==> src/rtl/instr_word_encoder.sv <==
`default_nettype none
// ============================================================================
//  Module   : instr_word_encoder
//  Purpose  : RV32I instruction encoder and program loader. Accepts decoded
//             instruction fields over a valid/ready handshake, packs them
//             into 32-bit instruction words and writes them to instruction
//             memory at consecutive word addresses.
//  Ports    : iClk/iRstN        clock, asynchronous active-low reset
//             iStart/iBaseAddr/iCount   load command (honoured in IDLE only)
//             iValid/oReady     field-set handshake
//             iFormat..iImm     decoded instruction fields
//             oMemWe/oMemAddr/oMemWData   instruction memory write port
//             oBusy/oDone/oError          status
//  Options  : INSTR_ENCODE_CHECK_EN - adds immediate range/alignment checks
//             that raise oError (the word is still written, truncated).
//  Revision : 1.0 - initial release
// ============================================================================
module instr_word_encoder #(
    parameter int ADDR_WIDTH = 32
) (
    input  logic                  iClk,
    input  logic                  iRstN,
    input  logic                  iStart,
    input  logic [ADDR_WIDTH-1:0] iBaseAddr,
    input  logic [15:0]           iCount,
    input  logic                  iValid,
    output logic                  oReady,
    input  logic [2:0]            iFormat,
    input  logic [6:0]            iOpCode,
    input  logic [2:0]            iFunct3,
    input  logic [6:0]            iFunct7,
    input  logic [4:0]            iRs1,
    input  logic [4:0]            iRs2,
    input  logic [4:0]            iRd,
    input  logic [31:0]           iImm,
    output logic                  oMemWe,
    output logic [ADDR_WIDTH-1:0] oMemAddr,
    output logic [31:0]           oMemWData,
    output logic                  oBusy,
    output logic                  oDone,
    output logic                  oError
);

    localparam logic [1:0]  S_IDLE   = 2'd0;
    localparam logic [1:0]  S_RUN    = 2'd1;
    localparam logic [1:0]  S_DONE   = 2'd2;
    localparam logic [31:0] NOP_WORD = 32'h0000_0013;

    logic [1:0]            state;
    logic [1:0]            state_next;
    logic [15:0]           remaining;
    logic [ADDR_WIDTH-1:0] addr;
    logic [ADDR_WIDTH-1:0] mem_addr;
    logic [31:0]           mem_wdata;
    logic                  mem_we;
    logic                  error;
    logic                  start_ok;
    logic                  accept;
    logic [31:0]           word;
    logic                  fmt_illegal;
    logic                  imm_bad;

    // ------------------------------------------------------------------
    // FSM: state register
    // ------------------------------------------------------------------
    always_ff @(posedge iClk or negedge iRstN) begin
        if (!iRstN) begin
            state <= S_IDLE;
        end else begin
            state <= state_next;
        end
    end

    // ------------------------------------------------------------------
    // FSM: next state
    // ------------------------------------------------------------------
    always_comb begin
        state_next = state;
        case (state)
            S_IDLE: begin
                if (iStart) begin
                    state_next = (iCount != 16'd0) ? S_RUN : S_DONE;
                end
            end
            // Leave RUN once the final word has been presented to memory.
            S_RUN: begin
                if ((remaining == 16'd0) && mem_we) begin
                    state_next = S_DONE;
                end
            end
            S_DONE:  state_next = S_IDLE;
            default: state_next = S_IDLE;
        endcase
    end

    // ------------------------------------------------------------------
    // FSM: outputs
    // ------------------------------------------------------------------
    always_comb begin
        oReady = (state == S_RUN) && (remaining != 16'd0);
        oBusy  = (state != S_IDLE);
        oDone  = (state == S_DONE);
    end

    assign start_ok = (state == S_IDLE) && iStart;
    assign accept   = iValid && oReady;

    // ------------------------------------------------------------------
    // Field packing
    // ------------------------------------------------------------------
    always_comb begin
        word        = NOP_WORD;
        fmt_illegal = 1'b0;
        case (iFormat)
            3'd0: word = {iFunct7, iRs2, iRs1, iFunct3, iRd, iOpCode};
            3'd1: word = {iImm[11:0], iRs1, iFunct3, iRd, iOpCode};
            3'd2: word = {iImm[11:5], iRs2, iRs1, iFunct3, iImm[4:0], iOpCode};
            3'd3: word = {iImm[12], iImm[10:5], iRs2, iRs1, iFunct3,
                          iImm[4:1], iImm[11], iOpCode};
            3'd4: word = {iImm[31:12], iRd, iOpCode};
            3'd5: word = {iImm[20], iImm[10:1], iImm[11], iImm[19:12],
                          iRd, iOpCode};
            default: begin
                word        = NOP_WORD;
                fmt_illegal = 1'b1;
            end
        endcase
    end

`ifdef INSTR_ENCODE_CHECK_EN
    // An immediate fits N signed bits when every bit from N-1 upward
    // equals the sign bit.
    always_comb begin
        imm_bad = 1'b0;
        case (iFormat)
            3'd1, 3'd2: imm_bad = !((&iImm[31:11]) || !(|iImm[31:11]));
            3'd3:       imm_bad = !((&iImm[31:12]) || !(|iImm[31:12])) || iImm[0];
            3'd4:       imm_bad = |iImm[11:0];
            3'd5:       imm_bad = !((&iImm[31:20]) || !(|iImm[31:20])) || iImm[0];
            default:    imm_bad = 1'b0;
        endcase
    end
`else
    assign imm_bad = 1'b0;
`endif

    // ------------------------------------------------------------------
    // Counters and write stage. The memory never stalls, so the stage
    // register is valid for exactly one cycle per accepted field set.
    // ------------------------------------------------------------------
    always_ff @(posedge iClk or negedge iRstN) begin
        if (!iRstN) begin
            remaining <= 16'd0;
            addr      <= '0;
            mem_we    <= 1'b0;
            mem_addr  <= '0;
            mem_wdata <= 32'd0;
            error     <= 1'b0;
        end else begin
            mem_we <= accept;
            if (start_ok) begin
                remaining <= iCount;
                addr      <= {iBaseAddr[ADDR_WIDTH-1:2], 2'b00};
                error     <= 1'b0;
            end else if (accept) begin
                remaining <= remaining - 16'd1;
                addr      <= addr + ADDR_WIDTH'(4);
                mem_addr  <= addr;
                mem_wdata <= word;
                if (fmt_illegal || imm_bad) begin
                    error <= 1'b1;
                end
            end
        end
    end

    assign oMemWe    = mem_we;
    assign oMemAddr  = mem_addr;
    assign oMemWData = mem_wdata;
    assign oError    = error;

endmodule
`default_nettype wire

==> config.mk <==
export PLATFORM = asap7
export DESIGN_NAME = instr_word_encoder
export DESIGN_NICKNAME = d
export VERILOG_FILES = /design/src/rtl/instr_word_encoder.sv
export SDC_FILE = /design/constraint.sdc
export NUM_CORES = 1
export LEC_CHECK = 0
export ABC_AREA = 1
export BUFFER_PORTS_ARGS = -buffer_cell BUFx2_ASAP7_75t_R
export CELL_PAD_IN_SITES_DETAIL_PLACEMENT = 1
export CELL_PAD_IN_SITES_GLOBAL_PLACEMENT = 2
export CORE_MARGIN = 1
export CORE_UTILIZATION = 38
export CORNER = TC
export DETAILED_ROUTE_END_ITERATION = 8
export PLACE_DENSITY_LB_ADDON = 0.1
export SYNTH_ARGS = -nofsm -noshare
export SYNTH_HDL_FRONTEND = slang
export SYNTH_SLANG_ARGS = --single-unit
==> constraint.sdc <==
# times in ps, capacitances in fF
create_clock -name iClk -period 620 [get_ports iClk]
set_input_delay 31 -clock iClk [delete_from_list [all_inputs] [get_ports iClk]]
set_output_delay 31 -clock iClk [all_outputs]
set_load 2 [all_outputs]
==> out/qor.yml, run 1 <==
synth_common_cells: "NOR2x1 (157), INVx1 (114), DFFASRHQNx1 (112)"
stdcell_count: 1339
dp_hpwl_mm: 1.92
grt_pass1_wl_mm: 4.20
fmax_mhz: 2380
place_ws_ps: 208
areaGrowthSynthToFinish_pct: 26.8
worst_slew_pin_slew_ps: 308
clock_skew_ps: 6.73
clk_pin_slew_ps: 37
path_max_fanout: 52
grt_usage_pct: 9.38
crit_required_ps: 674
clkLatencyLatePin_ps: 72
fin_crit_sh_pct: 67.8
vias: 8520
start_util_pct: 38.9
rrSetupSlack_ps: 200
postSynthCellCount: 840
wl_per_cell_microns: 2.00
cp-end-kind: "register"
grt_max_degree: 113
hold_class: "input port to async pin"
slew_headroom_pct: 3.79
grt_overflow: 0
slew_violations: 0
maxCapViolations: 0
failed_checks: "negative hold slack"
drtAntennaViolNets: 0
hold_violations: 1
drc: 0
critPathKind: "register to register"
synth_seq_cells: 112
cp.arrival_ps: 474
seq_area_frac_synth_pct: 39.6
setup_ws_ps: 200
cts_buffers: 9
timing.rr.end: "oError"
leakagePower_nw: 89.4
avgSynthCellArea_sq_um: 0.128
synthArstFlopShare_pct: 100
yosysWarnings: 1
die_x_microns: 18.8
cts_root_buf: "BUFx4"
portBuffers: 183
fillerInstances: 2073
synth.cell_area_sq_um: 107
htreeDepth: 3
cts_buffer_depth: 2
grt_pass1_vias: 8682
holdWs_ps: -1.02
powerDensity_nw_per_um2: 8860
firstDrtPassIters: 4
die_y_microns: 18.8
tns_ps: 0
synth_most_common_cell: "NOR2x1"
critPathLaunchType: "register"
drive_above_1_share_pct: 29.8
wirelength_mm: 2.68
r2r_start: "remaining[0]"
dieArea_sq_um: 354
cts_setup_buffers: 0
synth.distinct_cells: 32
postCtsHoldBufs: 105
yosysTopAreaCell: "DFFASRHQNx1"
cts_tree: "built"
nets: 1331
viasPerCell: 6.36
peakVddDrop_mv: 2.36
diodes: 0
reg2regPathDepth: 8
synth_top_flop_cell: "DFFASRHQNx1"
globalplace.congestion: 0.559
rows: 61
status: "complete, but fails checks"
setup_viol: 0
drtIter0Drc: 108
cts-resized-gates: 0
rsz0062_at_grt: "no"
synth_top_area_share_pct: 39.6
synth_area_leaders: "DFFASRHQNx1 (40%), NOR2x1 (13%), AO21x1 (8.3%)"
clock_sinks: 112
coreArea_sq_um: 276
min_period_ps: 420
io_pins: 188
dp.cells: 1216
[where the power goes]
group	switching (mW)	internal, mW
sequential	0.103	0.350
combinational	0.351	0.281
clock	0.0846	0.0346
[layout by cell type, fill, tap and decap left out, types with 4 or more instances in the layout]
master,count
NAND3x1,15
BUFx4,9
NAND2x1,72
AOI22x1,4
OA21x2,10
AO221x1,9
AND3x1,53
DFFASRHQNx1,112
AO22x1,13
INVx1,113
AOI21x1,42
OAI21x1,38
TIEHIx1,112
BUFx2,289
XOR2x2,8
AND2x2,25
AO21x1,102
NOR2x1,157
[kinds of logic (layout without fill, tap and decap cells)]
group / count (synthesis) / after routing / share of synthesized area [%]
other: 2 / 114 / 0.0815
xor gates and xnor gates: 10 / 10 / 1.49
and+or+nand+nor: 331 / 331 / 28.4
AOI/OAI and AO/OA: 224 / 224 / 22.2
buffers and inverters: 161 / 426 / 8.18
DFF: 112 / 112 / 39.6
[worst max-delay path, cell delays in order, from the launching register on]
cell,delay (ps)
DFFASRHQNx1,87
NAND2x2,30
NOR2x2,24
NAND2x1,31
OAI21x1,19
NOR2x1,85
BUFx10,66
AO21x1,26
AND2x2,19
[worst max path at each step]
| stage | startpoint | to | cells after the start |
|---|---|---|---|
| after floorplan | remaining[0] | oMemWData[0] | 9 |
| after global placement | remaining[0] | oError | 8 |
| after detailed placement | remaining[0] | oError | 8 |
| after CTS | remaining[0] | oError | 8 |
| after global routing | remaining[0] | oError | 8 |
| final | remaining[0] | oError | 8 |
[metrics by stage]
stage / utilization [%] / instance area (sq um) / total power [mW]
6_report: 49.4 / 136 / 1.21
5_1_grt: 49.4 / 136 / 1.26
4_1_cts: 49.3 / 136 / 1.22
3_5_place_dp: 45.8 / 126 / 1.09
3_3_place_gp: 45.8 / 126 / 1.08
2_1_floorplan: - / 112 / 0.956
[flip-flops by register name, indices dropped and copies added, names as in the netlist]
register	cells
addr	30
oError	1
oMemAddr	30
oMemWData	32
oMemWe	1
remaining	16
state	2
[cell type report]
| cell class | instances | area [sq um] | area share, % |
|---|---|---|---|
| multi-input cells | 565 | 56.0 | 41.1 |
| tie cells | 114 | 4.99 | 3.66 |
| clock buffers | 9 | 0.919 | 0.675 |
| inverters | 114 | 5.00 | 3.68 |
| clock inverters | 7 | 1.21 | 0.889 |
| well taps | 122 | 3.56 | 2.61 |
| repair buffers | 296 | 22.0 | 16.1 |
| flip-flops and latches | 112 | 42.5 | 31.2 |
[metal layers]
metal	track usage (%)	routed length, microns
M2	20.8	1080
M3	19.2	1290
M4	2.46	163
M5	3.49	142
M6	0	0
M7	0	0
Note: power is estimated with default switching activity, not from simulation.
==> inputs of run 2 (changes only) <==
CORE_UTILIZATION = 35   (was 38)
clock period = 390 ps   (was 620 ps; I/O delays follow)
==> run 2 against run 1 <==
  * Critical endpoint is now addr[29]
  * Global-route usage shrank 0.37 points
  * Non-clock buffer count up 85
  * Die area increased by 7.6%
  * The flow now finishes without violations
  * Via count is 3.9% higher
  * Critical path type unchanged
  * Register-to-register slack got worse by 180 ps
  * Clock power up 50%
  * Routed wire length up 5.3%
==> out/qor.yml, run 2 (synthesis gave the netlist of run 1 again) <==
status: "completed"
fmax_mhz: 2730
firstDrtPassIters: 3
clkLatencyLatePin_ps: 71
slew_violations: 0
crit_chain: "NAND2x2 -> NOR2x2 -> NAND2x1 -> OAI21x1 -> OAI21x1 -> BUFx6f -> OAI21x1 -> BUFx2 -> OAI21x1"
hold_violations: 0
peakVddDrop_mv: 4.84
maxCapViolations: 0
path_max_fanout: 56
cp_top_family: "flip-flops"
nets: 1416
clock_sinks: 112
clk_pin_slew_ps: 34
slew_headroom_pct: 33.8
globalplace.congestion: 0.559
vias: 8854
drive_above_1_share_pct: 34.4
powerDensity_nw_per_um2: 13800
start_util_pct: 35.6
min_period_ps: 367
cp-end-kind: "register"
drtIter0Drc: 173
path_buf_inv: 2
grt_overflow: 0
cts_setup_buffers: 0
cp.arrival_ps: 419
place_ws_ps: 53.8
fin_crit_sh_pct: 94.1
crit_required_ps: 442
grt_usage_pct: 9.01
wirelength_mm: 2.82
dp_hpwl_mm: 2.01
cts_root_buf: "BUFx4"
wl_m4_microns: 141
rsz0062_at_grt: "no"
drc: 0
cts-resized-gates: 0
leakagePower_nw: 96.0
dr_wl_m3_mm: 1.39
mostFrequentLayoutCells: "BUFx2 (366), NOR2x1 (157), INVx1 (113)"
largest_reg_flops: 32
rows: 64
mostFrequentLayoutCell: "BUFx2"
hold_class: "input port to register"
finalPower_mw: 1.95
cts_buffers: 9
portBuffers: 183
diodes: 0
htreeDepth: 3
drt-m2-wl_mm: 1.13
slowest_stage: "DFFASRHQNx1"
setup_viol: 0
setup_ws_ps: 23.1
grt_pass1_vias: 8765
wl_per_cell_microns: 1.97
drtAntennaViolNets: 0
holdWs_ps: 3.11
die_x_microns: 19.5
dieArea_sq_um: 381
areaGrowthSynthToFinish_pct: 32.4
cts_tree: "built"
critPathKind: "register to register"
grt_max_degree: 82
viasPerCell: 6.20
tns_ps: 0
clock_skew_ps: 6.00
grt_pass1_wl_mm: 4.35
timing.critical_path.mode_cell: "OAI21x1"
die_y_microns: 19.5
io_pins: 188
cpPeakStageDelay_ps: 86
cts_buffer_depth: 2
critPathLaunchType: "register"
coreArea_sq_um: 301
worst_slew_pin_slew_ps: 212
run 2: per-stage QoR:
step                      instance area, sq um  util [%]  instances
after floorplan                            112         -        952
after global placement                     127      42.2       1231
after detailed placement                   127      42.2       1231
after CTS                                  142      47.0       1425
after global routing                       142      47.1       1429
final                                      142      47.1       1429
run 2: timing repair:
| item | 4_1_cts | 5_1_grt |
|---|---|---|
| hold buffers | 179 | 4 |
| endpoints found under the setup margin | 0 | 0 |
| endpoints found under the hold margin | 118 | 7 |
run 2: worst paths after layout:
path | slack [ps] | start | cells past startpoint | end
worst min-delay path | 3 | iBaseAddr[15] | 5 | addr[15]
worst min register to register | 56 | oMemWData[1] | 1 | oMemWData[1]
max in group asynchronous | 286 | iRstN | 5 | addr[9]
worst max register to register | 23 | remaining[0] | 9 | addr[29]
worst max-delay path | 23 | remaining[0] | 9 | addr[29]
min in group asynchronous | 15 | iRstN | 5 | addr[26]
run 2: cell type report:
class	count	area [sq um]
fillers	2251	159
tie cells	114	4.99
multi-input cells	565	56.0
inverters	114	5.00
repair buffers	381	28.4
well taps	128	3.73
flip-flops and latches	112	42.5
clock inverters	4	0.350
clock buffers	11	1.20
run 2: where the power goes:
part / internal [mW] / switching [mW]
Combinational: 0.483 / 0.571
Sequential: 0.557 / 0.164
Clock: 0.0608 / 0.119
run 2: worst reg2reg max path, delay by kind of cell (launching register included):
family,cells,stage delay (ps)
AOI/OAI and AO/OA,4,109
buffers and inverters,2,68
and+or+nand+nor,3,86
DFF,1,86
run 2: layer usage:
| metal | global-route usage (%) | part of all wire [%] |
|---|---|---|
| M2 | 19.4 | 40 |
| M3 | 18.7 | 49 |
| M4 | 2.04 | 5.0 |
| M5 | 3.79 | 5.8 |
| M6 | 0 | 0 |
| M7 | 0 | 0 |
==> inputs of run 3 (changes only) <==
CORE_UTILIZATION = 32   (was 35)
clock period = 310 ps   (was 390 ps; I/O delays follow)
==> run 3 against run 2 <==
  * Global-route usage barely moved
  * Total power rose by 37%
  * Fmax rose by 19%
  * Sequential cell count did not move
  * Critical endpoint is now addr[28]
  * Largest power group unchanged
  * Highest routed layer unchanged
==> out/qor.yml, run 3 (synthesis gave the netlist of run 1 again) <==
tns_ps: 0
dieArea_sq_um: 413
cp-end-kind: "register"
viasPerCell: 6.09
wl_per_cell_microns: 1.98
maxCapViolations: 0
firstDrtPassIters: 4
htreeDepth: 3
crit_required_ps: 374
largest_reg_flops: 32
portBuffers: 183
clk_pin_slew_ps: 32
dp_hpwl_mm: 2.21
globalplace.congestion: 0.572
dr_wl_m3_mm: 1.47
rows: 67
start_util_pct: 32.5
grt_max_degree: 33
drtAntennaViolNets: 0
drc: 0
io_pins: 188
cp.arrival_ps: 372
wl_m4_microns: 178
fmax_mhz: 3240
grt_pass1_vias: 9272
stdcell_count: 1520
slowest_stage: "DFFASRHQNx1"
wirelength_mm: 3.01
grt_overflow: 0
leakagePower_nw: 109
powerDensity_nw_per_um2: 17800
cts_buffers: 9
areaGrowthSynthToFinish_pct: 40.7
grt_pass1_wl_mm: 4.70
dp.cells: 1278
mostFrequentLayoutCell: "BUFx2"
die_x_microns: 20.3
hold_class: "input port to register"
slew_headroom_pct: 54.2
critPathLaunchType: "register"
cts_buffer_depth: 2
cpPeakStageDelay_ps: 70
cts_tree: "built"
grt_usage_pct: 9.01
clock_skew_ps: 6.14
critPathKind: "register to register"
clkLatencyLatePin_ps: 71
finalPower_mw: 2.68
nets: 1501
worst_slew_pin_slew_ps: 147
final_cell_area_sq_um: 151
setup_viol: 0
rsz0062_at_grt: "yes"
clock_sinks: 112
hold_violations: 0
diodes: 0
drive_above_1_share_pct: 38.7
die_y_microns: 20.3
status: "completed"
timing.critical_path.mode_cell: "AOI21x1"
place_area_sq_um: 132
vias: 9262
cts_root_buf: "BUFx4"
drtIter0Drc: 142
path_max_fanout: 6
peakVddDrop_mv: 3.68
drt-m2-wl_mm: 1.21
mostFrequentLayoutCells: "BUFx2 (391), NOR2x1 (154), INVx1 (113)"
fin_crit_sh_pct: 99.5
min_period_ps: 308
slew_violations: 0
coreArea_sq_um: 330
crit_chain: "NAND2x1 -> NOR2x1 -> NAND2x1 -> INVx1 -> AOI21x1 -> BUFx3 -> AOI21x1 -> BUFx6f -> BUFx12f -> AOI21x1 -> AOI21x1"
[run 3: cell types whose count changed in the layout (fill, tap and decap cells not counted), moves of 3 or more]
| cell | change |
|---|---|
| BUFx2 | +25 |
| BUFx3 | +46 |
| BUFx6f | +13 |
| NOR2x1 | -3 |
| NOR2x2 | +3 |
[run 3: report_power, final]
| group | leakage [nW] | internal [mW] | switching [mW] |
|---|---|---|---|
| registers | 19.1 | 0.701 | 0.179 |
| logic | 87.0 | 0.755 | 0.797 |
| clock network | 2.34 | 0.106 | 0.144 |
[run 3: layout make-up]
cell class	count	area, sq um
Timing Repair Buffer	466	36.4
Tap cell	134	3.91
Clock buffer	14	1.75
Inverter	114	5.00
Tie cell	114	4.99
Fill cell	2410	179
Sequential cell	112	42.5
Clock inverter	1	0.0875
Multi-Input combinational cell	565	56.4
[run 3: critical path: cells and delay by family (launching register included)]
kind / cells / cell delay, ps
and+or+nand+nor: 3 / 68
buffers and inverters: 4 / 88
DFF: 1 / 70
AOI/OAI and AO/OA: 4 / 68
[run 3: layer usage]
layer | GRT usage [%] | part of all wire [%]
M7 | 0 | 0
M6 | 0 | 0
M5 | 3.30 | 5.0
M4 | 2.44 | 5.9
M3 | 18.4 | 49
M2 | 19.9 | 40
[run 3: path summary, 6_finish.rpt]
path	startpoint	to	slack (ps)	depth (start not counted)
setup / recovery	remaining[11]	addr[28]	2	11
min in group asynchronous	iRstN	addr[29]	15	5
max in group asynchronous	iRstN	remaining[12]	233	5
hold reg to reg	oMemWData[4]	oMemWData[4]	55	1
hold / removal	iCount[10]	remaining[10]	4	5
setup reg to reg	remaining[11]	addr[28]	2	11
[run 3: through the flow]
step                utilization, %  setup WS, ps  hold WS, ps
finish                        45.7          1.68         4.32
global route                  45.7         -10.3        0.512
CTS                           45.1          1.34        0.254
detailed placement            39.8          2.57         33.4
global placement              39.8          5.33         33.8
floorplan                        -          3.34        -5.66
[run 3: repair_timing]
action,in CTS,in global routing
setup buffers,5,12
hold endpoints to repair,108,1
cloned,0,1
pin swaps,4,7
setup endpoints to repair,5,21
hold buffers,208,1
gates resized for setup,0,14
